===== src/rtl/if_fetch_unit.sv =====
// Instruction fetch unit: PC register, IDLE/REQ/DROP memory request FSM and a 2-entry IF/ID queue.
// Optional: define FETCH_PERF_CNT_EN to build the delivered-instruction counter behind o_fetch_count.
module if_fetch_unit (
    input  logic        i_clk,
    input  logic        i_rstn,
    output logic        o_imem_req,
    output logic [31:0] o_imem_addr,
    input  logic        i_imem_ack,
    input  logic [31:0] i_imem_rdata,
    input  logic        i_redirect,
    input  logic [31:0] i_redirect_pc,
    input  logic        i_stall,
    output logic        o_valid,
    output logic [31:0] o_instr,
    output logic [31:0] o_pcplus4,
    output logic [31:0] o_fetch_count
);

    typedef enum logic [1:0] {IDLE, REQ, DROP} state_t;

    state_t      state;
    logic [31:0] pc;
    logic [31:0] saved_pc;
    logic [1:0]  occ;
    logic [31:0] head_instr, head_pc4, tail_instr, tail_pc4;

    logic [31:0] redirect_target;
    logic [31:0] pc_plus4;
    logic        pop;
    logic        push;
    logic [1:0]  occ_pop;
    logic [1:0]  occ_next;

    // A redirect wins over both queue operations, so neither pop nor push fires in that cycle.
    always_comb begin
        redirect_target = i_redirect_pc & ~32'd3;
        pc_plus4        = pc + 32'd4;
        pop             = (occ != 2'd0) && !i_stall && !i_redirect;
        push            = (state == REQ) && i_imem_ack && !i_redirect;
        occ_pop         = occ - {1'b0, pop};
        occ_next        = occ_pop + {1'b0, push};
    end

    always_ff @(posedge i_clk or negedge i_rstn) begin
        if (!i_rstn) begin
            occ        <= 2'd0;
            head_instr <= 32'd0;
            head_pc4   <= 32'd0;
            tail_instr <= 32'd0;
            tail_pc4   <= 32'd0;
        end else if (i_redirect) begin
            occ <= 2'd0;
        end else begin
            occ <= occ_next;
            if (push && occ_pop == 2'd0) begin
                head_instr <= i_imem_rdata;
                head_pc4   <= pc_plus4;
            end else if (pop) begin
                head_instr <= tail_instr;
                head_pc4   <= tail_pc4;
            end
            if (push && occ_pop == 2'd1) begin
                tail_instr <= i_imem_rdata;
                tail_pc4   <= pc_plus4;
            end
        end
    end

    // In DROP the old address stays on the bus until its ack retires the abandoned fetch.
    always_ff @(posedge i_clk or negedge i_rstn) begin
        if (!i_rstn) begin
            state    <= IDLE;
            pc       <= 32'd0;
            saved_pc <= 32'd0;
        end else begin
            case (state)
                IDLE: begin
                    if (i_redirect) begin
                        pc <= redirect_target;
                    end else if (occ_pop < 2'd2) begin
                        state <= REQ;
                    end
                end
                REQ: begin
                    if (i_redirect) begin
                        if (i_imem_ack) begin
                            pc    <= redirect_target;
                            state <= IDLE;
                        end else begin
                            saved_pc <= redirect_target;
                            state    <= DROP;
                        end
                    end else if (i_imem_ack) begin
                        pc <= pc_plus4;
                        if (occ_next == 2'd2) begin
                            state <= IDLE;
                        end
                    end
                end
                DROP: begin
                    if (i_imem_ack) begin
                        pc    <= i_redirect ? redirect_target : saved_pc;
                        state <= IDLE;
                    end else if (i_redirect) begin
                        saved_pc <= redirect_target;
                    end
                end
                default: state <= IDLE;
            endcase
        end
    end

    assign o_imem_req  = (state != IDLE);
    assign o_imem_addr = pc;
    assign o_valid     = (occ != 2'd0);
    assign o_instr     = head_instr;
    assign o_pcplus4   = head_pc4;

`ifdef FETCH_PERF_CNT_EN
    logic [31:0] fetch_count;

    always_ff @(posedge i_clk or negedge i_rstn) begin
        if (!i_rstn) begin
            fetch_count <= 32'd0;
        end else if (pop) begin
            fetch_count <= fetch_count + 32'd1;
        end
    end

    assign o_fetch_count = fetch_count;
`else
    assign o_fetch_count = 32'd0;
`endif

endmodule


===== config.mk =====
export PLATFORM = asap7
export DESIGN_NAME = if_fetch_unit
export DESIGN_NICKNAME = d
export VERILOG_FILES = /design/src/rtl/if_fetch_unit.sv
export SDC_FILE = /design/constraint.sdc
export NUM_CORES = 1
export LEC_CHECK = 0
export BUFFER_PORTS_ARGS = -buffer_cell BUFx4_ASAP7_75t_R
export CAP_MARGIN = 20
export CORE_MARGIN = 1.5
export CORE_UTILIZATION = 35
export CORNER = TC
export DETAILED_ROUTE_END_ITERATION = 10
export SLEW_MARGIN = 20
export SYNTH_ARGS = -nofsm -noshare
export SYNTH_HDL_FRONTEND = slang
export SYNTH_SLANG_ARGS = --single-unit

===== constraint.sdc =====
# times in ps, capacitances in fF
create_clock -name i_clk -period 699 [get_ports i_clk]
set_input_delay 69.9 -clock i_clk [delete_from_list [all_inputs] [get_ports i_clk]]
set_output_delay 69.9 -clock i_clk [all_outputs]
set_load 1 [all_outputs]

; ---- Yosys cells after proc, flatten, opt, wreduce, memory -nomap -nowiden
; Index checks and enable logic that the tools add are counted.
[word_totals]
register_bits = 196
input_bits = 69
out_inout_bits = 130
elab_cells = 71
[op_classes]
n_addsub = 3
magnitude_cmp = 1
n_eq_ne = 14
n_mux = 24
bitwise_logic = 1
n_reduce_logical = 20
[ops]
columns = cell, count
row1 = 32-bit two-way mux, 13
row2 = 32-bit case mux with 3 select lines, 1
row3 = 32-bit case mux with 2 select lines, 1
row4 = 32-bit by 3-bit adder with 32-bit output (second input constant), 1
row5 = 2-bit two-way mux, 8
row6 = 2-bit != test (second input constant), 8
row7 = 4-bit AND reduction, 2
row8 = 2-bit nonzero test, 4
row9 = 1-bit logical AND, 6
row10 = 2-bit case mux with 3 select lines, 1
row11 = 5-bit AND reduction, 1
row12 = 2-bit by 1-bit == test with 1-bit output (second input constant), 2
row13 = 2-bit == test (second input constant), 2
row14 = 2-bit zero test, 2
row15 = 2-bit AND reduction, 2
row16 = 3-bit by 2-bit != test with 1-bit output (second input constant), 1
row17 = 3-bit != test (second input constant), 1
row18 = 3-bit nonzero test, 1
row19 = 2-bit by 1-bit adder with 2-bit output, 1
row20 = 1-bit zero test, 2
row21 = 2-bit less-than comparator (second input constant), 1
row22 = 2-bit by 1-bit subtractor with 2-bit output, 1
row23 = 1-bit NOT, 1

; ---- Longest topological paths before layout
; Gate-level depths: netlist (run 1).
[logic_depth]
depth_word = 10
ltp_mapped = 8
ltp_nobuf = 5

; ---- Worst setup path after synthesis (run 1)
; Ideal clock, no wire load.
[synth_timing]
path_type = register -> register
startpoint = reg pc[4] (netlist: o_imem_addr[4])
endpoint = reg pc[30] (netlist: o_imem_addr[30])
setup_time_ps = 27.5
arrival_time_ps = 309.3
t_required_ps = 671.5
path_slack_ps = 362.2
path_stages_with_launch = 8
path_buffers = 2
period_less_slack_ps = 336.8
cell_sequence = DFFASRHQNx1 > OR5x1 > OR5x1 > BUFx6f > BUFx3 > OR3x1 > AO21x1 > AOI22x1
[synth_between]
elab_chain_len = 4
[synth_rtl]
columns = element, line
row1 = from (decl), 22  ; logic [31:0] pc;
row2 = from (signal assigned), 79  ; pc <= redirect_target;
row3 = from (signal assigned), 87  ; pc <= redirect_target;
row4 = from (signal assigned), 94  ; pc <= pc_plus4;
row5 = 32-bit by 3-bit adder with 32-bit output, 37  ; pc_plus4 = pc + 32'd4;
row6 = 32-bit two-way mux, 93  ; end else if (i_imem_ack) begin
row7 = 32-bit two-way mux, 85  ; if (i_redirect) begin
row8 = 32-bit case mux with 3 select lines, 76  ; case (state)
; No other way between the ends. The select of a mux whose other input is x is not followed.
; A chain may end at the register's enable or synchronous reset.

; ---- Final worst setup path (run 1)
[layout_timing]
startpoint = reg pc[2] (netlist: o_imem_addr[2])
endpoint = reg head_pc4[29] (netlist: o_pcplus4[29])
[layout_between]
elab_chain_len = 2
[layout_rtl]
columns = element, line
row1 = 32-bit by 3-bit adder with 32-bit output, 37
row2 = 32-bit two-way mux, 55  ; if (push && occ_pop == 2'd0) begin
row3 = to (signal assigned), 57  ; head_pc4 <= pc_plus4;
row4 = to (signal assigned), 60  ; head_pc4 <= tail_pc4;
row5 = to (decl), 25  ; logic [31:0] head_instr, head_pc4, tail_instr, tail_pc4;
; No other way between the ends.

==> results of run 1 <==
per-layer routing:
| metal | vias up | wire (um) |
|---|---|---|
| M4 | 114 | 414 |
| M5 | 0 | 121 |
| M3 | 638 | 1780 |
| M1 | 4253 | - |
| M7 | - | 0 |
| M2 | 6462 | 1570 |
| M6 | 0 | 0 |
how the worst max path moves through the flow:
stage / endpoint / slack [ps] / cells past startpoint
2_1_floorplan: o_imem_addr[30]$_DFFE_PN0P_ / 362 / 7
3_3_place_gp: saved_pc[20]$_DFFE_PN0P_ / 227 / 6
3_5_place_dp: saved_pc[14]$_DFFE_PN0P_ / 225 / 6
4_1_cts: saved_pc[14]$_DFFE_PN0P_ / 219 / 6
5_1_grt: o_imem_addr[20]$_DFFE_PN0P_ / 258 / 6
6_report: o_pcplus4[29]$_DFFE_PN0P_ / 270 / 5
registers in the layout, indices dropped and copies added (netlist names):
name and flops:
o_imem_addr 32, o_instr 32, o_pcplus4 32, saved_pc 32
tail_instr 32, tail_pc4 32, occ 2, state 2
cells in the mapped netlist, drive strengths merged:
library cell,n
OR2,56
OA22,4
OA31,8
OR4,18
XNOR2,16
OA211,70
AO221,22
TIELO,1
AO22,4
INV,177
AO21,174
AND3,23
AO211,1
AOI22,7
OA21,31
OR5,3
BUF,108
OA222,3
AOI221,2
AND4,2
TIEHI,1
AOI211,1
NAND2,48
OR3,21
OAI21,15
OA33,1
NOR2,64
XOR2,1
AO32,8
NAND3,3
NOR3,3
AND2,59
DFFASRHQN,196
AOI21,12
worst max-delay path, stage by stage, from the launching register on:
cell and delay (ps):
DFFASRHQNx1 92, OR5x1 73, OR5x1 112, OR4x2 81
AOI21x1 20, AO21x1 23
power groups by stage:
stage | logic, uW | registers, uW | clock network, uW
detailed placement | 423 | 457 | 0
global route | 447 | 456 | 361
global placement | 421 | 456 | 0
floorplan | 297 | 444 | 0
CTS | 426 | 451 | 350
finish | 421 | 451 | 344
kinds of logic (layout without fill, tap and decap cells):
logic type | after synthesis | after routing
XOR/XNOR | 17 | 17
buffers and inverters | 285 | 390
AO/OA/AOI/OAI | 363 | 363
flip-flops | 196 | 196
AND/OR/NAND/NOR | 300 | 300
other | 2 | 228
cell type report:
| class | instances | area share, % |
|---|---|---|
| Tie cell | 228 | 5.20 |
| Tap cell | 156 | 2.37 |
| Multi-Input combinational cell | 680 | 36.0 |
| Clock buffer | 24 | 3.45 |
| Timing Repair Buffer | 181 | 9.89 |
| Inverter | 177 | 4.03 |
| Sequential cell | 196 | 38.7 |
| Clock inverter | 8 | 0.387 |
what timing repair did:
action | 4_1_cts | 5_1_grt
hold buffers | 0 | 1
hold endpoints to repair | 0 | 6
setup buffers | 0 | 0
resized for setup | 0 | 0
through the flow:
step                cell area (um^2)  setup slack (ps)
finish                           192               270
global route                     192               258
CTS                              191               219
detailed placement               184               225
global placement                 184               227
floorplan                        169               362
==> metrics.csv, run 1 <==
metric,value,unit
status,finished clean,
row cnt,78,
"Arr. time, crit path",490,ps
GR peak layer,M2,
Tightest Hold Check Type,input pin to async pin,
Worst Tran Pin Value,260,ps
Die H,24.3,um
flop-to-flop setup slack,270,ps
GR Util M3,14.8,%
H-tree Lvls,4,
share of cells above drive strength 1,31.0,%
n_diodes,0,
CP max FO,17,
Sw Ratio,30.5,%
Post-Syn Instances,1163,
Multi-input gate area,69.0,um^2
total negative slack,0,ps
GR Layer Usage M4,3.55,%
Setup Skew,9.18,ps
GRT Util Overall,7.91,%
maximum VDD drop,2.52,mV
RSZ-0062 raised after global routing,false,
relative slew slack,18.8,%
cell area after synthesis,159,um^2
logic gate share of total power,34.6,%
Worst Setup SP,o_imem_addr[2]$_DFFE_PN0P_,
Post-Place Cells,1613,
period utilisation layout,61.3,%
fin nets,1550,
# Max-Cap Violations,0,
total number of vias,11500,
post-route insts no fill,1650,
Starting Density,35.5,%
pin count of the biggest net entering global routing,134,
DRT antenna net count,0,
xor-xnor portion of the synthesized cell area,1.72,%
Leak Pwr,0.134,uW
FMAX,2330,MHz
Register Area,74.3,um^2
first-pass GRT wire length,5850,um
#FFs+latches synth,196,
M2 Use GR,18.7,%
WL final,3880,um
clock slew at reported path FFs,14,ps
fill count,2270,
Compound-Gate Fraction of Synth Area,24.6,%
YS warnings,1,
Die ar.,592,um^2
main combinational cell family by area after synthesis,compound AO/OA/AOI/OAI gates,
Internal,845,uW
cell taking the most area after synthesis,DFFASRHQNx1,
vias per cell,6.95,
drt first-iter violations,350,
fraction of the mapped netlist area in adder cells,0,%
CP required,761,ps
Synth area leaders,"DFFASRHQNx1 (47%), AO21x1 (9.6%), OA211x2 (5.1%), INVx1 (4.9%), BUFx2 (4.7%)",
Reg-to-Reg Start,o_imem_addr[2]$_DFFE_PN0P_,
global route overflow,0,
sequential fraction of the synthesis area,46.7,%
# port buffers,164,
pwr dens,6340,nW/um^2
Slew Limit Fails,0,
Yosys cell types,38,
post-synthesis simple-gate area fraction,17.0,%
Yosys top cell area share,46.7,%
Die X,24.3,um
Core ar.,448,um^2
FF-to-FF End,o_pcplus4[29]$_DFFE_PN0P_,
CP endpoint kind,flop,
post-route minimum period,429,ps
clk sinks,196,
Min Hold Slack,5.49,ps
synthesized area per cell,0.137,um^2
Root Driver,BUFx8,
"buffers from clock root to sink, at most",2,
Critical Path Source Type,flop,
number of global-route vias before repair,10100,
post-DP HPWL,2650,um
TritonCTS clock tree,built,
count of final hold-check violations,0,
Net Sw Power,371,uW
worst r2r path cells,5,
Seq pwr share,37.1,%
critical path type,flop to flop,
total CTS buffers,17,
WL per Instance,2.35,um
P&R area growth vs syn,20.5,%
gpl congestion,0.537,
num ports,199,
Post-route DRC,0,
most frequent cells in the layout,"DFFASRHQNx1 (196), TIEHIx1 (196), INVx1 (177)",
Final Power,1220,uW
DR pass1 iterations,4,
Skew-Pair Late Insertion Delay,83,ps
Util after Layout,42.8,%
Clk pwr share,28.3,%
final setup fails,0,
Note: power is estimated with default switching activity, not from simulation.
==> inputs of run 2 (changes only) <==
Settings changed: ABC_AREA set to 1.
Clock period 699 ps to 450 ps, I/O delays scaled along.
==> run 2 against run 1 <==
Hold slack better by 0.26 ps. Fmax up 22%. Sequential share of layout area is 1.4 points lower. Flip-flop and latch count unchanged. Clock-buffer cell count is 3 lower. Setup slack got worse by 170 ps. Global-route usage is 0.10 points lower. Register-to-register slack got worse by 170 ps. Non-clock buffer count grew 54. Clock skew about the same. Critical endpoint is now o_pcplus4[1]$_DFFE_PN0P_.
==> metrics.csv, run 2 <==
metric,value,unit,change
final setup fails,0,,unchanged
WP buf/inv,3,,+3
# Max-Cap Violations,0,,unchanged
count of final hold-check violations,0,,unchanged
"Arr. time, crit path",415,ps,-76 ps
CP Cell Sequence,"INVx2, NAND2x2, NOR3x1, NAND2x2, INVx2, BUFx3, AO221x1",,
first-pass GRT wire length,5990,um,+2.4%
"delay-heaviest family, CP",buffers and inverters,,
post-route minimum period,352,ps,-76.3 ps
P&R area growth vs syn,22.8,%,
pin count of the biggest net entering global routing,74,,-45%
FMAX,2840,MHz,+22%
Leak Pwr,0.137,uW,+2.6%
WL per Instance,2.24,um,-4.6%
status,finished clean,,
most frequent cells in the layout,"DFFASRHQNx1 (196), TIEHIx1 (196), INVx1 (191)",,
YS warnings,1,,unchanged
CP max FO,30,,+13
M2 WL,1610,um,+2.7%
Yosys cell types,37,,-2.6%
CP endpoint kind,flop,,
drt first-iter violations,296,,-15%
vias per cell,6.67,,-4.0%
sequential fraction of the synthesis area,45.8,%,-0.87 points
number of global-route vias before repair,10400,,+3.4%
Core ar.,458,um^2,+2.3%
n_diodes,0,,unchanged
Post-Syn Instances,1167,,+0.34%
CP peak stage delay,76,ps,-35 ps
num ports,199,,unchanged
async set-reset flop share out of synthesis,100,%,unchanged
Die ar.,602,um^2,+1.7%
"buffers from clock root to sink, at most",2,,unchanged
DR WL M4,369,um,-11%
total CTS buffers,17,,unchanged
Critical Path Source Type,flop,,
TritonCTS clock tree,built,,
DRT antenna net count,0,,unchanged
Post-CTS Setup Bufs,0,,unchanged
Slew Limit Fails,0,,unchanged
logic gate share of total power,45.6,%,+11 points
Root Driver,BUFx8,,
gpl congestion,0.567,,+5.6%
synth cell count leaders,"DFFASRHQNx1 (196), INVx1 (191), NOR2x1 (107)",,
Clk pwr share,17.9,%,-10 points
Seq pwr share,36.5,%,-0.6 points
synthesized area per cell,0.139,um^2,+1.5%
Sw Ratio,37.2,%,+6.7 points
total negative slack,0,ps,unchanged
period utilisation layout,78.3,%,+17 points
Die X,24.5,um,+0.83%
cell area after synthesis,162,um^2,+1.9%
Net Sw Power,1080,uW,+190%
global route overflow,0,,unchanged
Tightest Hold Check Type,input pin to flop,,
maximum VDD drop,7.01,mV,+180%
cell taking the most area after synthesis,DFFASRHQNx1,,
Setup Skew,9.14,ps,-0.0467 ps
Skew-Pair Late Insertion Delay,84,ps,about the same
clk sinks,196,,unchanged
WL final,3860,um,-0.54%
critical path type,flop to flop,,
"Slowest-stage cell, CP",DFFASRHQNx1,,
Worst Tran Pin Value,205,ps,-55.2 ps
#FFs+latches synth,196,,unchanged
most common cell in the netlist,DFFASRHQNx1,,
Routed M3 length,1770,um,-0.17%
fin nets,1619,,+4.5%
post-DP HPWL,2790,um,+5.2%
Internal,1820,uW,+120%
clock slew at reported path FFs,15,ps,about the same
# port buffers,164,,unchanged
relative slew slack,36.1,%,+17 points
share of cells above drive strength 1,25.8,%,-5.1 points
Synth area leaders,"DFFASRHQNx1 (46%), NOR2x1 (5.8%), INVx1 (5.1%), NAND2x1 (4.5%), AO21x1 (4.3%)",,
total number of vias,11500,,+0.17%
Die H,24.5,um,+0.83%
H-tree Lvls,4,,unchanged
Yosys top cell area share,45.8,%,-0.87 points
CP required,512,ps,-248 ps
pwr dens,14500,nW/um^2,+130%
GRT Util Overall,7.80,%,-0.10 points
DR pass1 iterations,4,,unchanged
Final Power,2900,uW,+140%
Post-synth top flop,DFFASRHQNx1,,
RSZ-0062 raised after global routing,false,,
row cnt,79,,+1.3%
Post-route DRC,0,,unchanged
Starting Density,35.4,%,-0.14 points
## run 2: cell types whose count changed in the layout (fill, tap and decap cells not counted), moves of 32 or more
cell	change
OR2x2	-52
OA211x2	-61
NAND2x1	+36
BUFx2	+53
AOI21x1	+32
AO21x1	-94
AND3x1	+32
NOR2x1	+43
## run 2: through the flow
step	instances	utilization (%)	hold WS [ps]	setup slack, ps	instance area, um^2
after global routing	1721	43.4	2.38	79.3	199
after detailed placement	1636	41.0	57.6	96.1	188
after global placement	1636	41.0	57.0	99.2	188
after floorplan	1393	-	23.8	142	172
after CTS	1719	43.4	1.01	98.0	199
final	1721	43.4	5.75	97.6	199
## run 2: worst min-delay path, cell delays in order
cell      delay (ps)
BUFx4             23
AOI211x1          21
AOI22x1           12
## run 2: final timing paths
kind / startpoint / depth (start not counted) / slack, ps / endpoint
max in group asynchronous: i_rstn / 4 / 287 / saved_pc[18]$_DFFE_PN0P_
min reg2reg: o_imem_addr[0]$_DFFE_PN0P_ / 1 / 57 / o_imem_addr[0]$_DFFE_PN0P_
min in group asynchronous: i_rstn / 3 / 7 / o_instr[3]$_DFFE_PN0P_
max reg2reg: state[0]$_DFFE_PN0P_ / 7 / 98 / o_pcplus4[1]$_DFFE_PN0P_
min: i_redirect_pc[15] / 3 / 6 / o_imem_addr[15]$_DFFE_PN0P_
max: state[0]$_DFFE_PN0P_ / 7 / 98 / o_pcplus4[1]$_DFFE_PN0P_
## run 2: layer usage
| layer | track usage (%) | vias up | part of all wire (%) |
|---|---|---|---|
| M6 | 0 | 0 | 0 |
| M4 | 3.20 | 111 | 9.6 |
| M5 | 2.00 | 0 | 2.8 |
| M7 | 0 | - | 0 |
| M3 | 14.5 | 613 | 46 |
| M1 | - | 4308 | - |
| M2 | 18.7 | 6455 | 42 |
## run 2: power groups by stage
stage / Combinational [uW] / Sequential, uW / Clock [uW]
CTS: 1340 / 1060 / 526
floorplan: 965 / 1050 / 0
global placement: 1310 / 1070 / 0
finish: 1320 / 1060 / 518
global route: 1400 / 1070 / 543
detailed placement: 1320 / 1070 / 0
## run 2: cells by family (layout without fill, tap and decap cells)
kind of cell              Yosys count  after routing  synth area share (%)
DFF                               196            196                  45.8
and+or+nand+nor                   352            352                  20.4
AOI/OAI and AO/OA                 306            306                  22.3
xor gates and xnor gates           13             13                  1.29
buffers and inverters             298            468                  10.2
other                               2            228                0.0539
## run 2: cell type report
class	count	area (um^2)
tie	228	9.97
fill	2308	259
tap	158	4.61
inverter	201	8.98
sequential	196	74.3
multi-input combinational	671	71.4
clock inverter	11	1.53
timing repair buffer	235	22.5
clock buffer	21	5.93
## run 2: repair_timing
action | in CTS | in global routing
gates resized for setup | 0 | 0
endpoints found under the setup margin | 0 | 0
hold buffers | 51 | 2
hold endpoints to repair | 165 | 4
==> inputs of run 3 (changes only) <==
Settings changed: ABC_AREA 1 to 0.
Clock period 450 ps to 360 ps, I/O delays scaled along.
==> run 3 against run 2 <==
Cell area rose by 2.6%. Clock power up 30%. Total power down 17%. Core utilization up 2.2 points. Clock skew down 1.9 ps. Global-route usage up 0.48 points. Flip-flop and latch count is the same. Setup slack got worse by 92 ps. First-iteration DRC count grew 31%. Critical path type unchanged. Critical endpoint is now o_imem_addr[26]$_DFFE_PN0P_.
==> metrics.csv, run 3 (synthesized netlist as in run 1, its figures left out) <==
metric,value,unit,change
vias per cell,6.83,,+2.4%
Internal,1680,uW,-7.5%
DRT antenna net count,0,,unchanged
n_diodes,0,,unchanged
gpl congestion,0.533,,-6.1%
"Arr. time, crit path",414,ps,about the same
clock slew at reported path FFs,14,ps,about the same
Multi-input gate area,69.0,um^2,-3.3%
Sw Ratio,30.4,%,-6.8 points
Core ar.,448,um^2,-2.3%
P&R area growth vs syn,28.4,%,
period utilisation layout,98.3,%,+20 points
# Max-Cap Violations,0,,unchanged
first-pass GRT wire length,6220,um,+3.8%
Seq pwr share,35.2,%,-1.3 points
number of global-route vias before repair,11200,,+7.2%
CP required,420,ps,-92 ps
logic gate share of total power,36.9,%,-8.7 points
# port buffers,164,,unchanged
most frequent cells in the layout,"DFFASRHQNx1 (196), TIEHIx1 (196), INVx1 (177)",,
Register Area,74.3,um^2,unchanged
post-route insts no fill,1813,,+5.3%
Post-Place Cells,1653,,+1.0%
row cnt,78,,-1.3%
Util after Layout,45.6,%,+2.2 points
post-DP HPWL,2840,um,+1.8%
share of cells above drive strength 1,37.8,%,+12 points
status,finished clean,,
flop-to-flop setup slack,6,ps,-92 ps
total CTS buffers,17,,unchanged
GRT Util Overall,8.28,%,+0.48 points
Die X,24.3,um,-0.82%
Tightest Hold Check Type,input pin to async pin,,
critical path type,flop to flop,,
Skew-Pair Late Insertion Delay,82,ps,-2 ps
post-route minimum period,354,ps,+1.55 ps
final setup fails,0,,unchanged
WL per Instance,2.24,um,+0.12%
Post-route DRC,0,,unchanged
WL final,4070,um,+5.5%
Die ar.,592,um^2,-1.6%
Root Driver,BUFx8,,
clk sinks,196,,unchanged
Critical Path Source Type,flop,,
Setup Skew,7.21,ps,-1.92 ps
post-CTS sizing,0,,unchanged
global route overflow,0,,unchanged
maximum VDD drop,5.13,mV,-27%
TritonCTS clock tree,built,,
DR WL M4,399,um,+8.1%
Clk pwr share,27.9,%,+10 points
total number of vias,12400,,+7.9%
"buffers from clock root to sink, at most",2,,unchanged
CP max FO,11,,-63%
Worst Tran Pin Value,184,ps,-20.9 ps
Routed M3 length,1910,um,+7.7%
count of final hold-check violations,0,,unchanged
FMAX,2830,MHz,-0.44%
CP endpoint kind,flop,,
total negative slack,0,ps,unchanged
relative slew slack,42.6,%,+6.5 points
Die H,24.3,um,-0.82%
Starting Density,35.5,%,+0.14 points
pin count of the biggest net entering global routing,65,,-12%
RSZ-0062 raised after global routing,false,,
Leak Pwr,0.148,uW,+7.5%
pwr dens,11800,nW/um^2,-19%
M2 WL,1620,um,+1.1%
fin nets,1713,,+5.8%
Slew Limit Fails,0,,unchanged
num ports,199,,unchanged
H-tree Lvls,4,,unchanged
DR pass1 iterations,5,,+1
fill count,2289,,-0.82%
drt first-iter violations,388,,+31%
Net Sw Power,736,uW,-32%
## run 3: cell types whose count changed in the layout (fill, tap and decap cells not counted), sizes merged, moves of 25 or more
cell	delta
OAI21	-29
INV	-25
BUF	+112
NAND2	-43
OR2	+52
OA211	+61
AOI21	-32
NOR2	-48
AND3	-32
AO21	+94
## run 3: critical path, cell delays in order (launching register included)
cell         delay (ps)
DFFASRHQNx1          59
OR5x1                67
OR5x1                77
BUFx6f               37
NOR2x1               33
AO221x1              35
AO22x1               21
## run 3: final timing paths
kind / from / end / cells past startpoint
min in group i_clk: i_stall / occ[1]$_DFF_PN0_ / 3
max in group asynchronous: i_rstn / saved_pc[28]$_DFFE_PN0P_ / 4
worst max register to register: o_imem_addr[10]$_DFFE_PN0P_ / o_imem_addr[26]$_DFFE_PN0P_ / 6
worst min-delay path: i_rstn / o_instr[7]$_DFFE_PN0P_ / 4
worst min register to register: saved_pc[0]$_DFFE_PN0P_ / saved_pc[0]$_DFFE_PN0P_ / 1
worst max-delay path: o_imem_addr[10]$_DFFE_PN0P_ / o_imem_addr[26]$_DFFE_PN0P_ / 6
## run 3: power by group through the flow
stage	Clock [uW]	Combinational (uW)	Sequential, uW
after floorplan	0	576	862
after CTS	681	903	853
final	673	892	852
after detailed placement	0	875	864
after global routing	701	947	861
after global placement	0	870	863
## run 3: routing by layer
layer | GRT usage (%) | vias to the layer above | part of all wire, %
M1 | - | 4579 | -
M2 | 19.5 | 6962 | 40
M6 | 0 | 0 | 0
M7 | 0 | - | 0
M3 | 16.2 | 734 | 47
M4 | 2.62 | 115 | 9.8
M5 | 2.34 | 0 | 3.3
## run 3: layout make-up
| cell class | instances | share of cell area [%] |
|---|---|---|
| Sequential cell | 196 | 36.3 |
| Multi-Input combinational cell | 680 | 33.8 |
| Clock buffer | 24 | 3.27 |
| Tap cell | 156 | 2.23 |
| Clock inverter | 8 | 0.349 |
| Tie cell | 228 | 4.88 |
| Inverter | 177 | 3.79 |
| Timing Repair Buffer | 344 | 15.4 |
## run 3: repair_timing
item | 4_1_cts | 5_1_grt
endpoints found under the hold margin | 129 | 0
hold buffers | 128 | 0
setup buffers | 0 | 0
## run 3: stage by stage
| stage | total power [uW] | area [um^2] | hold WS (ps) | setup WS (ps) |
|---|---|---|---|---|
| 5_1_grt | 2510 | 204 | 7.57 | 0.139 |
| 3_3_place_gp | 1730 | 188 | 47.8 | 11.6 |
| 3_5_place_dp | 1740 | 188 | 46.7 | 11.5 |
| 4_1_cts | 2440 | 204 | 9.00 | 8.75 |
| 2_1_floorplan | 1440 | 169 | 14.8 | 23.2 |
| 6_report | 2420 | 204 | 9.37 | 6.05 |
